<file path="src/rtl/sc_gravity_scheduler.sv">
// sc_gravity_scheduler
//
// Purpose:
//   Control unit of the point/piece datapath. It turns debounced buttons and
//   an internal gravity timer into one-cycle, active-low clear/load strobes
//   and a shift selection. Only one command reaches the datapath per cycle.
//   It also keeps track of landings, the level (which sets gravity speed)
//   and the remaining lives.
//
// Ports:
//   SC_GRAVITY_SCHEDULER_CLOCK_50                  system clock, rising edge
//   SC_GRAVITY_SCHEDULER_RESET_InLow               synchronous reset, low = reset
//   SC_GRAVITY_SCHEDULER_*Button_InLow             debounced buttons, low = pressed
//   SC_GRAVITY_SCHEDULER_bottomsidecomparator_InLow low = piece on bottom row
//   SC_GRAVITY_SCHEDULER_topsidecomparator_InLow   low = landed piece overflows top
//   SC_GRAVITY_SCHEDULER_clear_OutLow              datapath clear strobe
//   SC_GRAVITY_SCHEDULER_load0_OutLow              up-load strobe
//   SC_GRAVITY_SCHEDULER_load1_OutLow              down-load strobe
//   SC_GRAVITY_SCHEDULER_shiftselection_Out        11 hold, 01 left, 10 right
//   SC_GRAVITY_SCHEDULER_level_Out                 current level
//   SC_GRAVITY_SCHEDULER_lives_Out                 remaining lives
//   SC_GRAVITY_SCHEDULER_landed_OutHigh            one-cycle pulse per landing
//   SC_GRAVITY_SCHEDULER_gameover_OutHigh          high while the game is over
module sc_gravity_scheduler #(
   parameter int TICK_WIDTH         = 26,
   parameter int BASE_PERIOD        = 25000000,
   parameter int PERIOD_STEP        = 2500000,
   parameter int MAX_LEVEL          = 7,
   parameter int LANDINGS_PER_LEVEL = 4,
   parameter int LIVES_INIT         = 3
) (
   input  logic       SC_GRAVITY_SCHEDULER_CLOCK_50,
   input  logic       SC_GRAVITY_SCHEDULER_RESET_InLow,
   input  logic       SC_GRAVITY_SCHEDULER_startButton_InLow,
   input  logic       SC_GRAVITY_SCHEDULER_upButton_InLow,
   input  logic       SC_GRAVITY_SCHEDULER_downButton_InLow,
   input  logic       SC_GRAVITY_SCHEDULER_leftButton_InLow,
   input  logic       SC_GRAVITY_SCHEDULER_rightButton_InLow,
   input  logic       SC_GRAVITY_SCHEDULER_bottomsidecomparator_InLow,
   input  logic       SC_GRAVITY_SCHEDULER_topsidecomparator_InLow,
   output logic       SC_GRAVITY_SCHEDULER_clear_OutLow,
   output logic       SC_GRAVITY_SCHEDULER_load0_OutLow,
   output logic       SC_GRAVITY_SCHEDULER_load1_OutLow,
   output logic [1:0] SC_GRAVITY_SCHEDULER_shiftselection_Out,
   output logic [2:0] SC_GRAVITY_SCHEDULER_level_Out,
   output logic [1:0] SC_GRAVITY_SCHEDULER_lives_Out,
   output logic       SC_GRAVITY_SCHEDULER_landed_OutHigh,
   output logic       SC_GRAVITY_SCHEDULER_gameover_OutHigh
);

   localparam int LAND_W = (LANDINGS_PER_LEVEL > 1) ? $clog2(LANDINGS_PER_LEVEL) : 1;

   typedef enum logic [2:0] {
      IDLE,
      CLEAR,
      RUN,
      ISSUE,
      WAIT_RELEASE,
      LAND,
      GAMEOVER
   } stateType;

   typedef enum logic [1:0] {
      CMD_UP,
      CMD_DOWN,
      CMD_LEFT,
      CMD_RIGHT
   } cmdType;

   logic clock;
   logic resetLow;
   assign clock    = SC_GRAVITY_SCHEDULER_CLOCK_50;
   assign resetLow = SC_GRAVITY_SCHEDULER_RESET_InLow;

   stateType state, nextState;
   cmdType   cmd, nextCmd;
   logic     cmdGravity, nextGravity;

   logic startReg, upReg, downReg, leftReg, rightReg;
   logic [TICK_WIDTH-1:0] counter;
   logic [TICK_WIDTH-1:0] periodLast;
   logic gravReqReg;
   logic pending;
   logic gravity;
   logic counting;
   logic allReleased;
   logic [2:0] level;
   logic [LAND_W-1:0] landings;
   logic [1:0] lives;
   logic bottomOk;
   logic topOverflow;

   assign bottomOk    = SC_GRAVITY_SCHEDULER_bottomsidecomparator_InLow;
   assign topOverflow = ~SC_GRAVITY_SCHEDULER_topsidecomparator_InLow;

   // The last counter value of one gravity period shrinks by one step per level.
   assign periodLast  = TICK_WIDTH'(BASE_PERIOD - 1 - PERIOD_STEP * int'(level));
   assign counting    = (state == RUN) || (state == ISSUE) || (state == WAIT_RELEASE);
   assign gravity     = gravReqReg | pending;
   assign allReleased = startReg & upReg & downReg & leftReg & rightReg;

   // State and command registers; a reset at any edge drops back to IDLE,
   // which also kills a strobe that is currently being driven.
   always_ff @(posedge clock) begin
      if (!resetLow) begin
         state      <= IDLE;
         cmd        <= CMD_UP;
         cmdGravity <= 1'b0;
      end else begin
         state      <= nextState;
         cmd        <= nextCmd;
         cmdGravity <= nextGravity;
      end
   end

   // Next-state logic. In RUN the gravity request (fresh or pending) wins over
   // every button; user commands then wait for all buttons to be released so
   // each press yields exactly one command.
   always_comb begin
      nextState   = state;
      nextCmd     = cmd;
      nextGravity = cmdGravity;
      case (state)
         IDLE: begin
            if (!startReg) nextState = CLEAR;
         end
         CLEAR: begin
            nextState = RUN;
         end
         RUN: begin
            if (gravity) begin
               if (bottomOk) begin
                  nextState   = ISSUE;
                  nextCmd     = CMD_DOWN;
                  nextGravity = 1'b1;
               end else begin
                  nextState = LAND;
               end
            end else if (!upReg) begin
               nextState   = ISSUE;
               nextCmd     = CMD_UP;
               nextGravity = 1'b0;
            end else if (!downReg) begin
               if (bottomOk) begin
                  nextState   = ISSUE;
                  nextCmd     = CMD_DOWN;
                  nextGravity = 1'b0;
               end
            end else if (!leftReg) begin
               nextState   = ISSUE;
               nextCmd     = CMD_LEFT;
               nextGravity = 1'b0;
            end else if (!rightReg) begin
               nextState   = ISSUE;
               nextCmd     = CMD_RIGHT;
               nextGravity = 1'b0;
            end
         end
         ISSUE: begin
            nextState = cmdGravity ? RUN : WAIT_RELEASE;
         end
         WAIT_RELEASE: begin
            if (allReleased) nextState = RUN;
         end
         LAND: begin
            if (topOverflow && (lives <= 2'd1)) nextState = GAMEOVER;
            else                                nextState = CLEAR;
         end
         GAMEOVER: begin
            if (!startReg) nextState = CLEAR;
         end
         default: begin
            nextState = IDLE;
         end
      endcase
   end

   // Moore output decode from the state and the registered command. Unknown
   // encodings fall into the default and produce idle outputs.
   always_comb begin
      SC_GRAVITY_SCHEDULER_clear_OutLow       = 1'b1;
      SC_GRAVITY_SCHEDULER_load0_OutLow       = 1'b1;
      SC_GRAVITY_SCHEDULER_load1_OutLow       = 1'b1;
      SC_GRAVITY_SCHEDULER_shiftselection_Out = 2'b11;
      SC_GRAVITY_SCHEDULER_landed_OutHigh     = 1'b0;
      SC_GRAVITY_SCHEDULER_gameover_OutHigh   = 1'b0;
      case (state)
         CLEAR:    SC_GRAVITY_SCHEDULER_clear_OutLow = 1'b0;
         ISSUE: begin
            case (cmd)
               CMD_UP:    SC_GRAVITY_SCHEDULER_load0_OutLow       = 1'b0;
               CMD_DOWN:  SC_GRAVITY_SCHEDULER_load1_OutLow       = 1'b0;
               CMD_LEFT:  SC_GRAVITY_SCHEDULER_shiftselection_Out = 2'b01;
               default:   SC_GRAVITY_SCHEDULER_shiftselection_Out = 2'b10;
            endcase
         end
         LAND:     SC_GRAVITY_SCHEDULER_landed_OutHigh   = 1'b1;
         GAMEOVER: SC_GRAVITY_SCHEDULER_gameover_OutHigh = 1'b1;
         default: begin
         end
      endcase
   end

   // Button sampling, gravity timer, pending request and game bookkeeping.
   // Buttons and the expiry are registered, so a press or an expiry seen in
   // RUN becomes a strobe two edges later. An expiry that occurs while the
   // FSM is not in RUN is remembered once in 'pending'.
   always_ff @(posedge clock) begin
      if (!resetLow) begin
         startReg   <= 1'b1;
         upReg      <= 1'b1;
         downReg    <= 1'b1;
         leftReg    <= 1'b1;
         rightReg   <= 1'b1;
         counter    <= '0;
         gravReqReg <= 1'b0;
         pending    <= 1'b0;
         level      <= '0;
         landings   <= '0;
         lives      <= 2'(LIVES_INIT);
      end else begin
         startReg <= SC_GRAVITY_SCHEDULER_startButton_InLow;
         upReg    <= SC_GRAVITY_SCHEDULER_upButton_InLow;
         downReg  <= SC_GRAVITY_SCHEDULER_downButton_InLow;
         leftReg  <= SC_GRAVITY_SCHEDULER_leftButton_InLow;
         rightReg <= SC_GRAVITY_SCHEDULER_rightButton_InLow;

         if (state == CLEAR) begin
            counter    <= '0;
            gravReqReg <= 1'b0;
         end else if (counting) begin
            if (counter >= periodLast) begin
               counter    <= '0;
               gravReqReg <= 1'b1;
            end else begin
               counter    <= counter + TICK_WIDTH'(1);
               gravReqReg <= 1'b0;
            end
         end else begin
            gravReqReg <= 1'b0;
         end

         if (state == CLEAR) begin
            pending <= 1'b0;
         end else if (state == RUN) begin
            if (gravity) pending <= 1'b0;
         end else if (gravReqReg) begin
            pending <= 1'b1;
         end

         if (state == LAND) begin
            if (topOverflow) begin
               if (lives != 2'd0) lives <= lives - 2'd1;
            end else if (landings == LAND_W'(LANDINGS_PER_LEVEL - 1)) begin
               landings <= '0;
               if (level != 3'(MAX_LEVEL)) level <= level + 3'd1;
            end else begin
               landings <= landings + LAND_W'(1);
            end
         end else if ((state == GAMEOVER) && !startReg) begin
            lives    <= 2'(LIVES_INIT);
            level    <= '0;
            landings <= '0;
         end
      end
   end

   assign SC_GRAVITY_SCHEDULER_level_Out = level;
   assign SC_GRAVITY_SCHEDULER_lives_Out = lives;

endmodule

</file>
<file path="config.mk">
export PLATFORM = asap7
export DESIGN_NAME = sc_gravity_scheduler
export DESIGN_NICKNAME = d
export VERILOG_FILES = /design/src/rtl/sc_gravity_scheduler.sv
export SDC_FILE = /design/constraint.sdc
export NUM_CORES = 1
export LEC_CHECK = 0
export ABC_CLOCK_PERIOD_IN_PS = 465
export BUFFER_PORTS_ARGS = -buffer_cell BUFx2_ASAP7_75t_R
export CELL_PAD_IN_SITES_DETAIL_PLACEMENT = 2
export CELL_PAD_IN_SITES_GLOBAL_PLACEMENT = 2
export CORE_MARGIN = 1
export CORE_UTILIZATION = 35
export CORNER = BC
export CTS_CLUSTER_DIAMETER = 10
export CTS_CLUSTER_SIZE = 20
export DETAILED_ROUTE_END_ITERATION = 8
export PLACE_DENSITY = 0.85
export SYNTH_ARGS = -nofsm -noshare
export SYNTH_HDL_FRONTEND = slang
export SYNTH_SLANG_ARGS = --single-unit
</file>
<file path="constraint.sdc">
# times in ps, capacitances in fF
create_clock -name SC_GRAVITY_SCHEDULER_CLOCK_50 -period 465 [get_ports SC_GRAVITY_SCHEDULER_CLOCK_50]
set_clock_uncertainty 10 [all_clocks]
set_input_delay 46.5 -clock SC_GRAVITY_SCHEDULER_CLOCK_50 [delete_from_list [all_inputs] [get_ports SC_GRAVITY_SCHEDULER_CLOCK_50]]
set_output_delay 46.5 -clock SC_GRAVITY_SCHEDULER_CLOCK_50 [all_outputs]
set_load 3 [all_outputs]
</file>
Word level (Yosys, flattened, before mapping) --
Index checks and enable logic that the tools add are counted.
Cells by class: add/sub/neg operators 5, multiply operators 1, order comparisons 2, equal/unequal tests 23, muxes and demuxes 52, bitwise operators 8, reduce and logical (&&, ||, !) cells 21
Operators with widths (number):
- 3-bit two-way mux | 16
- 2-bit two-way mux | 15
- 26-bit by 1-bit adder with 26-bit output (second input constant) | 1
- 26-bit >= comparator | 1
- 26-bit two-way mux | 1
- 25-bit by 25-bit subtractor with 26-bit output (first input constant) | 1
- 17-bit by 3-bit multiplier with 20-bit output (first input constant) | 1
- 1-bit two-way mux | 18
- 3-bit case mux with 6 select lines | 1
- 2-bit inequality test (second input constant) | 6
- 4-bit AND reduction | 3
- 3-bit equality test (second input constant) | 3
- 3-bit by 2-bit equality test with 1-bit output (second input constant) | 2
- 2-bit by 1-bit inequality test with 1-bit output (second input constant) | 3
- 6-bit inequality test (second input constant) | 1
- 2-bit AND reduction | 3
- 2-bit nonzero test | 3
- 2-bit OR reduction | 3
- 5-bit by 4-bit inequality test with 1-bit output (second input constant) | 1
- 5-bit inequality test (second input constant) | 1
- 1-bit AND | 4
- 2-bit equality test (second input constant) | 2
- 2-bit case mux with 2 select lines | 1
- 3-bit by 1-bit adder with 3-bit output (second input constant) | 1
- other kinds (16) | 20
Word-level totals: flip-flop bits (word level) 46

Logic depth before layout (Yosys ltp) --
Gate-level depths: netlist of run 1.
depth after elaboration 6, gate-level depth with buffers 11

Worst setup path after synthesis of run 1 --
No wires, ideal clock.
kind flip-flop to flip-flop, from register state[2], to register counter[17], library setup time 15.2 ps, arrival 270.8 ps, setup slack 169.0 ps, stages on the path, launching flop included 11, path buffers 2, period minus slack after synthesis 296.0 ps, cell sequence DFFHQNx1 > INVx2 > NAND2x1 > OA21x2 > BUFx2 > OR3x1 > OR4x1 > BUFx3 > OR4x1 > XOR2x2 > AND3x2
Between the ends: cells in the longest elaborated chain, start to end 3
RTL lines:
- start, declared | RTL line 75 | stateType state, nextState;
- start signal, assigned | RTL line 110 | state <= nextState;
- 3-bit by 2-bit equality test with 1-bit output | RTL line 98 | assign counting = (state == RUN) || (state == ISSUE) || (state == WAIT_RELEASE);
- 1-bit logical OR (2 in series) | RTL line 98
- end signal, assigned | RTL line 236 | counter <= counter + TICK_WIDTH'(1);
- end, declared | RTL line 80 | logic [TICK_WIDTH-1:0] counter;
Parallel ways exist; a longest one is shown, timed or not. A chain may end at the register's enable or synchronous reset.

Worst setup path in the final report of run 1 --
from register level[1], in the netlist SC_GRAVITY_SCHEDULER_level_Out[1], to register counter[18]
Between the ends: cells in the longest elaborated chain, start to end 4
RTL lines:
- start, declared | RTL line 87 | logic [2:0] level;
- start signal, assigned | RTL line 256 | if (level != 3'(MAX_LEVEL)) level <= level + 3'd1;
- 17-bit by 3-bit multiplier with 20-bit output | RTL line 97 | assign periodLast = TICK_WIDTH'(BASE_PERIOD - 1 - PERIOD_STEP * int'(level));
- 25-bit by 25-bit subtractor with 26-bit output | RTL line 97
- 26-bit >= comparator | RTL line 232 | if (counter >= periodLast) begin
- 26-bit two-way mux | RTL line 232
Every way passes these cells.

==> run metrics, run 1 <==
Crit path depth=9; crit path cell chain=BUFx3, INVx2, OR5x1, OA211x2, OA33x2, OR5x1, AO21x2, AO21x2, AND4x2; leading cell type in the layout, fill and taps excluded=DFFHQNx1; io pins=21; Max Fclk=2.98 GHz; ant diodes=0; cell area after layout=48.6 sq um; post-CTS sizing=0; combinational power share=26.6%; Initial Utilization=35.8%; worst path bufs/invs=2; sequential-to-total area share from yosys stat=28.2%; routability congestion estimate=0.545; core area=130 sq um; worst hold path depth=2; CTS sink cnt=45; Worst setup SP type=register; CTS root buf=BUFx4; Placement Setup Slack=137 ps; Slew @ Worst Pin=84.1 ps; cts hold-fix bufs=0; DP Area=47.9 sq um; Pint=0.000228 W; Vias/cell=7.45; Setup Crit Path Kind=reg2reg; clock share of power=24.1%; clock tree buffer depth=2; Leak=32.9 nW; Worst setup EP type=register; P&R area growth vs syn=4.58%; area of the mapped netlist=46.5 sq um; Sequential Power Share=49.3%; switch share=34.5%; Skew-Pair Late Insertion Delay=46 ps; Main synth FF type=DFFHQNx1; # setup viols final=0; layout cell share with drive strength beyond 1=36.2%; outcome=complete, no violations; Die Footprint=183 sq um; Worst Path Required=498 ps; Final Cycle Share=72.1%; Iter 0 DRT Violations=123; Switching Power=0.000120 W; nets@finish=401; Worst IR Drop VDD=1.75 mV; routed len/inst=2.22 microns; Worst Reg-to-Reg Cells=9; row count=42; #FFs+latches synth=45; Post-Syn Area per Cell=0.119 sq um; slowest stage cell, crit path=AO21x2; Synth Instances=391; worst-path fanout max=26; grt total ovfl=0; Hold WC Path Type=in2reg; clk slew on worst S/H paths=22 ps; Max Cap Viol=0; # Post-CTS Setup Buffers=0; clock tree from TritonCTS=done; # port buffers=20; DPL Wire Length=792 microns; gr usage total=7.35%; DR pass1 iterations=4; vias in the first global route=3503; Final TNS setup=0 ps; remaining antenna violation count=0; synth warn=1; DRC violations left=0; Routed WL=1.06 mm; Pwr Total=0.000348 W; largest net degree at the start of global routing=32; Worst slew margin=73.7%; width of the die=13.5 microns; ys async rst share=0%; final hold violation count=0; Die Height=13.5 microns; Period minus WS final=335 ps; RSZ-0062 raised after global routing=false; post-synthesis net count=400; Pins Over Slew Limit=0; Crit path largest cell delay=41 ps; crit path DAT=369 ps; first-pass GRT wire length=1.72 mm; Final WS setup=130 ps; pwr dens=7170 nW/um^2; routed via count=3548; CP delay by family, top=compound AO/OA/AOI/OAI gates; total CTS buffers=5; post-synthesis cell type count=37; H-tree depth=2; most frequent cells in the layout=DFFHQNx1 (45), INVx1 (34), OR3x1 (34)
[cell usage after synthesis (3+ instances only)]
master	number	area, sq um
MAJx2	5	0.656
OA211x2	16	1.87
NOR2x1	13	1.14
AO32x1	7	0.816
AND2x2	9	0.787
OR2x2	14	1.22
INVx1	34	1.49
AO21x1	22	1.92
AO22x1	3	0.394
DFFHQNx1	45	13.1
AND5x1	3	0.350
BUFx6f	5	0.729
AND3x1	25	2.19
XNOR2x2	10	1.60
OR3x1	34	2.97
OA21x2	20	2.04
OR4x1	18	1.84
AND3x2	10	1.02
OAI21x1	8	0.933
AND4x2	9	1.05
XOR2x2	6	0.962
BUFx2	18	1.31
INVx2	4	0.233
AOI21x1	3	0.350
NAND2x1	22	1.92
OR5x1	4	0.467
OA22x2	3	0.437
AND4x1	6	0.612
BUFx3	5	0.437
[routing by layer]
metal  routed length [microns]  global-route usage (%)  vias up  part of all wire [%]
M7                           0                       0        -                     0
M4                          48                    1.99       22                   4.5
M6                           0                       0        0                     0
M3                         541                    15.3      125                    51
M2                         450                    16.7     1996                    43
M1                           -                       -     1405                     -
M5                          16                    1.59        0                   1.5
[path summary, 6_finish.rpt]
check                                         startpoint           to  slack [ps]
setup reg to reg       SC_GRAVITY_SCHEDULER_level_Out[1]  counter[18]         130
setup / recovery       SC_GRAVITY_SCHEDULER_level_Out[1]  counter[18]         130
hold reg to reg                               counter[2]   counter[2]          38
hold / removal    SC_GRAVITY_SCHEDULER_startButton_InLow     startReg           2
[stage by stage]
stage,instances,utilization [%],hold WS (ps)
floorplan,391,-,35.2
global placement,469,36.9,36.5
detailed placement,469,36.9,38.3
CTS,476,37.4,1.55
global route,476,37.4,0.314
finish,476,37.4,2.40
[power groups by stage]
stage	logic, W	registers (W)	clock network (W)
CTS	0.0000934	0.000172	0.0000854
detailed placement	0.0000928	0.000178	0
global placement	0.0000920	0.000177	0
global route	0.0000979	0.000173	0.0000896
floorplan	0.0000841	0.000176	0
finish	0.0000926	0.000172	0.0000840
[sequential cells by signal (all words and copies together) (netlist names)]
| register | count |
|---|---|
| counter | 25 |
| SC_GRAVITY_SCHEDULER_level_Out | 3 |
| state | 3 |
| SC_GRAVITY_SCHEDULER_lives_Out | 2 |
| cmd | 2 |
| landings | 2 |
| cmdGravity | 1 |
| downReg | 1 |
| gravReqReg | 1 |
| leftReg | 1 |
| pending | 1 |
| rightReg | 1 |
| startReg | 1 |
| upReg | 1 |
[kinds of logic after synthesis]
family                   after synthesis  synth area share [%]
XOR/XNOR                              16                  5.52
buffers and inverters                 67                  9.60
AND/OR/NAND/NOR                      168                  33.8
flip-flops                            45                  28.2
adder cells (fa/ha/maj)                5                  1.41
AO/OA/AOI/OAI                         90                  21.4
[cell type report]
type / count / area (sq um)
Fill cell: 785 / 81.2
Multi-Input combinational cell: 279 / 28.9
Sequential cell: 45 / 13.1
Tap cell: 84 / 2.45
Timing Repair Buffer: 23 / 1.72
Inverter: 38 / 1.72
Clock buffer: 5 / 0.510
Clock inverter: 2 / 0.190
No activity file was read; power rests on OpenSTA's default activity.
==> run 2: changes to the inputs <==
--- a/config.mk
+++ b/config.mk
@@ -5,7 +5,7 @@
 export SDC_FILE = /design/constraint.sdc
 export NUM_CORES = 1
 export LEC_CHECK = 0
-export ABC_CLOCK_PERIOD_IN_PS = 465
+export ABC_CLOCK_PERIOD_IN_PS = 300
 export BUFFER_PORTS_ARGS = -buffer_cell BUFx2_ASAP7_75t_R
 export CELL_PAD_IN_SITES_DETAIL_PLACEMENT = 2
 export CELL_PAD_IN_SITES_GLOBAL_PLACEMENT = 2
@@ -15,7 +15,7 @@
 export CTS_CLUSTER_DIAMETER = 10
 export CTS_CLUSTER_SIZE = 20
 export DETAILED_ROUTE_END_ITERATION = 8
-export PLACE_DENSITY = 0.85
+export PLACE_DENSITY = 0.87
 export SYNTH_ARGS = -nofsm -noshare
 export SYNTH_HDL_FRONTEND = slang
 export SYNTH_SLANG_ARGS = --single-unit
==> constraint.sdc (replaced) <==
# times in ps, capacitances in fF
create_clock -name SC_GRAVITY_SCHEDULER_CLOCK_50 -period 300 [get_ports SC_GRAVITY_SCHEDULER_CLOCK_50]
set_clock_uncertainty 10 [all_clocks]
set_input_delay 30 -clock SC_GRAVITY_SCHEDULER_CLOCK_50 [delete_from_list [all_inputs] [get_ports SC_GRAVITY_SCHEDULER_CLOCK_50]]
set_output_delay 30 -clock SC_GRAVITY_SCHEDULER_CLOCK_50 [all_outputs]
set_load 3 [all_outputs]
==> run 2 against run 1 <==
Effect of this change:
- combinational power rose by 86%
- worst setup slack got worse by 120 ps
- largest power group unchanged
- critical path depth did not move
- cell area rose by 5.3%
==> run metrics, run 2 (synthesized netlist as in run 1, its figures left out) <==
outcome=complete, no violations; Vias/cell=7.40 (-0.68%); worst-path fanout max=21 (-19%); Setup Crit Path Kind=reg2reg; vias in the first global route=3665 (+4.6%); total CTS buffers=5 (unchanged); final hold violation count=0 (unchanged); grt total ovfl=0 (unchanged); crit path DAT=328 ps (-41 ps); row count=42 (unchanged); GR Util M3=16.4% (+1.2 points); routability congestion estimate=0.553 (+1.5%); Final TNS setup=0 ps (unchanged); DR pass1 iterations=4 (unchanged); leading cell type in the layout, fill and taps excluded=DFFHQNx1; CTS sink cnt=45 (unchanged); Worst R2R End=counter[2]; Hold WC Path Type=in2reg; first-pass GRT wire length=1.78 mm (+3.4%); Reg area=13.1 sq um (unchanged); RSZ-0062 raised after global routing=false; cell area after layout=51.2 sq um (+5.3%); DPL Wire Length=838 microns (+5.8%); width of the die=13.5 microns (unchanged); Worst setup EP type=register; io pins=21 (unchanged); Routed WL=1.10 mm (+4.5%); Slew @ Worst Pin=63.3 ps (-20.8 ps); routed len/inst=2.18 microns (-1.7%); Worst IR Drop VDD=3.80 mV (+120%); cts hold-fix bufs=11 (+11); Worst setup SP type=register; Initial Utilization=35.8% (unchanged); Max Cap Viol=0 (unchanged); gr usage total=7.53% (+0.18 points); Die Height=13.5 microns (unchanged); H-tree depth=2 (unchanged); fillers=802 (+2.2%); clk slew on worst S/H paths=22 ps (about the same); DRC violations left=0 (unchanged); routed via count=3746 (+5.6%); Die Footprint=183 sq um (unchanged); layout cell share with drive strength beyond 1=40.8% (+4.5 points); post-CTS sizing=0 (unchanged); Worst slew margin=80.2% (+6.5 points); Leak=36.2 nW (+10%); end point of the critical path=counter[2]; remaining antenna violation count=0 (unchanged); M4 GRT Util=1.46% (-0.53 points); Period minus WS final=295 ps (-40.3 ps); CTS root buf=BUFx4; core area=130 sq um (unchanged); Worst R2R Setup Slack=5 ps (-125 ps); Critical path origin=SC_GRAVITY_SCHEDULER_level_Out[0]; Worst Path Required=333 ps (-165 ps); clock tree from TritonCTS=done; Biggest register=counter; GR peak layer=M2; Largest register FFs=25 (unchanged); Final Cycle Share=98.4% (+26 points); Pins Over Slew Limit=0 (unchanged); M2 Track Usage GR=16.8% (+0.080 points); pwr dens=10900 nW/um^2 (+52%); Iter 0 DRT Violations=81 (-34%); multi-input logic area=28.9 sq um (unchanged); Worst Reg-to-Reg Cells=9 (unchanged); nets@finish=431 (+7.5%); largest net degree at the start of global routing=26 (-19%); most frequent cells in the layout=DFFHQNx1 (45), INVx1 (34), OR3x1 (34); Max Fclk=3.39 GHz (+14%); # port buffers=20 (unchanged); clock tree buffer depth=2 (unchanged); Reg-to-Reg Start=SC_GRAVITY_SCHEDULER_level_Out[0]; P&R area growth vs syn=10.1%; DP Area=49.7 sq um (+3.7%); Skew-Pair Late Insertion Delay=44 ps (about the same); # Post-CTS Setup Buffers=0 (unchanged); # setup viols final=0 (unchanged); worst hold path depth=3 (+1); ant diodes=0 (unchanged)
==> run 2: cell count changes in the layout (fill, tap and decap cells not counted) <==
| cell | before | now |
|---|---|---|
| BUFx2 | 20 | 31 |
| BUFx3 | 3 | 20 |
| BUFx6f | 0 | 2 |
==> run 2: through the flow <==
stage          util (%)  setup WS (ps)  std cells  hold slack [ps]  total power, W
2_1_floorplan         -           4.02        391             24.6        0.000403
3_3_place_gp       38.3           12.7        488             36.0        0.000433
3_5_place_dp       38.3           8.58        488             36.2        0.000437
4_1_cts            39.4           8.63        506             7.11        0.000563
5_1_grt            39.4          0.958        506             7.59        0.000577
6_report           39.4           4.86        506             7.47        0.000559
==> run 2: worst min-delay path by stage <==
| stage | from | to |
|---|---|---|
| final | SC_GRAVITY_SCHEDULER_bottomsidecomparator_InLow | cmdGravity |
| after global routing | SC_GRAVITY_SCHEDULER_topsidecomparator_InLow | landings[0] |
| after CTS | SC_GRAVITY_SCHEDULER_bottomsidecomparator_InLow | cmdGravity |
| after detailed placement | SC_GRAVITY_SCHEDULER_upButton_InLow | upReg |
| after global placement | SC_GRAVITY_SCHEDULER_upButton_InLow | upReg |
| after floorplan | SC_GRAVITY_SCHEDULER_downButton_InLow | downReg |
==> run 2: cell type report <==
cell class | instances | share of cell area (%)
well taps | 84 | 4.79
multi-input cells | 279 | 56.4
clock buffers | 5 | 0.997
flip-flops and latches | 45 | 25.6
clock inverters | 2 | 0.370
inverters | 38 | 3.36
repair buffers | 53 | 8.41
==> run 2: worst max-delay path: stages, from the launching register on <==
cell      delay [ps]
DFFHQNx1          50
BUFx3             26
OR2x2             18
AO22x1            19
OA221x2           26
OA33x2            29
OR5x1             31
AO21x2            19
AO21x2            38
AND4x2            23
==> run 2: power breakdown <==
| part | total [W] | leakage [nW] | internal, W | switching, W |
|---|---|---|---|---|
| sequential | 0.000258 | 7.20 | 0.000247 | 0.0000113 |
| combinational | 0.000172 | 28.5 | 0.0000762 | 0.0000963 |
| clock | 0.000128 | 0.527 | 0.0000454 | 0.0000828 |
| total | 0.000559 | 36.2 | 0.000369 | 0.000190 |
==> run 2: routing by layer <==
layer,routed length [microns],vias to the layer above
M1,-,1465
M2,448,2142
M3,586,120
M4,50,19
M5,17,0
M6,0,0
M7,0,-
==> run 3: changes to the inputs <==
--- a/config.mk
+++ b/config.mk
@@ -9,6 +9,7 @@
 export BUFFER_PORTS_ARGS = -buffer_cell BUFx2_ASAP7_75t_R
 export CELL_PAD_IN_SITES_DETAIL_PLACEMENT = 2
 export CELL_PAD_IN_SITES_GLOBAL_PLACEMENT = 2
+export CORE_ASPECT_RATIO = 1.1
 export CORE_MARGIN = 1
 export CORE_UTILIZATION = 35
 export CORNER = BC
==> run 3 against run 2 <==
Effect of this change:
- wire length increased by 0.73%
- die area about the same
- via count grew 1.1%
- sequential share of layout area down 0.22 points
- register-to-register slack better by 6 ps
- first-iteration DRC count grew 4.9%
- critical path depth unchanged
==> run metrics, run 3 (synthesized netlist as in run 1, its figures left out) <==
outcome=complete, no violations; Pins Over Slew Limit=0 (unchanged); CTS sink cnt=45 (unchanged); Reg-to-Reg Start=counter[8]; width of the die=13.0 microns (-4.0%); Worst setup SP type=register; final hold violation count=0 (unchanged); P&R area growth vs syn=11.1%; DR pass1 iterations=4 (unchanged); Final Util=39.8% (+0.42 points); Worst Min Path Start=SC_GRAVITY_SCHEDULER_bottomsidecomparator_InLow; first-pass GRT wire length=1.79 mm (+0.51%); row count=44 (+4.8%); Die Height=14.1 microns (+4.2%); Worst R2R Setup Slack=11 ps (+6 ps); routed via count=3789 (+1.1%); # port buffers=20 (unchanged); vias in the first global route=3663 (-0.055%); Leak=36.5 nW (+0.78%); grt total ovfl=0 (unchanged); crit path DAT=324 ps (-4 ps); leading cell type in the layout, fill and taps excluded=DFFHQNx1; CTS root buf=BUFx4; Max Fclk=3.46 GHz (+2.0%); nets@finish=432 (+0.23%); Worst R2R End=counter[1]; H-tree depth=2 (unchanged); clk slew on worst S/H paths=22 ps (about the same); Largest register FFs=25 (unchanged); clock tree buffer depth=2 (unchanged); Worst slew margin=81.0% (+0.74 points); core area=130 sq um (-0.18%); Biggest register=counter; Final TNS setup=0 ps (unchanged); Worst Reg-to-Reg Cells=9 (unchanged); worst-path fanout max=8 (-62%); Period minus WS final=289 ps (-5.90 ps); hold endpoint=cmdGravity; DRC violations left=0 (unchanged); routability congestion estimate=0.580 (+4.8%); fillers=813 (+1.4%); worst hold path depth=3 (unchanged); remaining antenna violation count=0 (unchanged); Worst Path Required=335 ps (+2 ps); largest net degree at the start of global routing=26 (unchanged); Vias/cell=7.40 (about the same); Skew-Pair Late Insertion Delay=44 ps (about the same); Setup Crit Path Kind=reg2reg; clock tree from TritonCTS=done; Iter 0 DRT Violations=85 (+4.9%); # Post-CTS Setup Buffers=0 (unchanged); RSZ-0062 raised after global routing=false; gr usage total=7.54% (about the same); Max Cap Viol=0 (unchanged); Initial Utilization=35.8% (+0.064 points); # setup viols final=0 (unchanged); routed len/inst=2.17 microns (-0.46%); Final Cycle Share=96.4% (-2.0 points); Die Footprint=183 sq um (about the same); io pins=21 (unchanged); most frequent cells in the layout=DFFHQNx1 (45), INVx1 (34), OR3x1 (34); total CTS buffers=5 (unchanged); DPL Wire Length=847 microns (+0.99%); Routed WL=1.11 mm (+0.73%); ant diodes=0 (unchanged); Worst IR Drop VDD=3.80 mV (about the same); pwr dens=11300 nW/um^2 (+3.7%); Worst setup EP type=register; Slew @ Worst Pin=61.0 ps (-2.36 ps); layout cell share with drive strength beyond 1=41.0% (+0.28 points); Hold WC Path Type=in2reg
## run 3: worst max path at each step
stage | slack (ps) | start | cells after the start | to
after floorplan | 4 | state[2] | 10 | counter[17]
after global placement | 15 | counter[8] | 8 | counter[22]
after detailed placement | 9 | counter[8] | 9 | counter[1]
after CTS | 11 | counter[8] | 8 | counter[22]
after global routing | 3 | SC_GRAVITY_SCHEDULER_level_Out[0] | 9 | counter[7]
final | 11 | counter[8] | 9 | counter[1]
## run 3: stage by stage
step / setup WS [ps] / hold slack, ps / area [sq um] / instances / power (W)
6_report: 10.8 / 6.31 / 51.6 / 512 / 0.000585
5_1_grt: 2.72 / 6.65 / 51.6 / 512 / 0.000604
4_1_cts: 11.1 / 5.70 / 51.6 / 512 / 0.000588
3_5_place_dp: 8.56 / 36.2 / 49.9 / 493 / 0.000437
3_3_place_gp: 15.4 / 36.0 / 49.9 / 493 / 0.000433
2_1_floorplan: 4.02 / 24.6 / 46.5 / 391 / 0.000403
## run 3: where the power goes
part           internal (W)  leakage (nW)  switching (W)  total [W]
clock             0.0000683         0.772      0.0000871   0.000155
combinational     0.0000761          28.5      0.0000891   0.000165
sequential         0.000247          7.20      0.0000173   0.000264
total              0.000392          36.5       0.000193   0.000585
## run 3: routing by layer
metal	up-vias	share of wire (%)	GRT usage (%)	routed length [microns]
M3	179	52	16.4	579
M1	1468	-	-	-
M2	2121	40	16.7	442
M6	0	0	0	0
M4	21	6.1	1.35	68
M7	-	0	0	0
M5	0	1.8	1.67	20
## run 3: area by class of cell
| cell class | count | area (sq um) | share of cell area [%] |
|---|---|---|---|
| clock buffers | 6 | 0.744 | 1.44 |
| flip-flops and latches | 45 | 13.1 | 25.4 |
| multi-input cells | 279 | 28.9 | 55.9 |
| repair buffers | 54 | 4.39 | 8.50 |
| clock inverters | 2 | 0.204 | 0.395 |
| well taps | 88 | 2.57 | 4.97 |
| inverters | 38 | 1.72 | 3.33 |
## run 3: repair_timing
action	4_1_cts	5_1_grt
hold buffers	11	0
endpoints found under the hold margin	6	0
resized for setup	0	0
## run 3: worst max-delay path, stage by stage, from the launching register on
cell	delay, ps
DFFHQNx1	60
INVx1	20
OR4x1	28
OA211x2	25
OA33x2	30
OR5x1	33
AO21x2	20
BUFx3	16
OA211x2	28
AO21x1	17
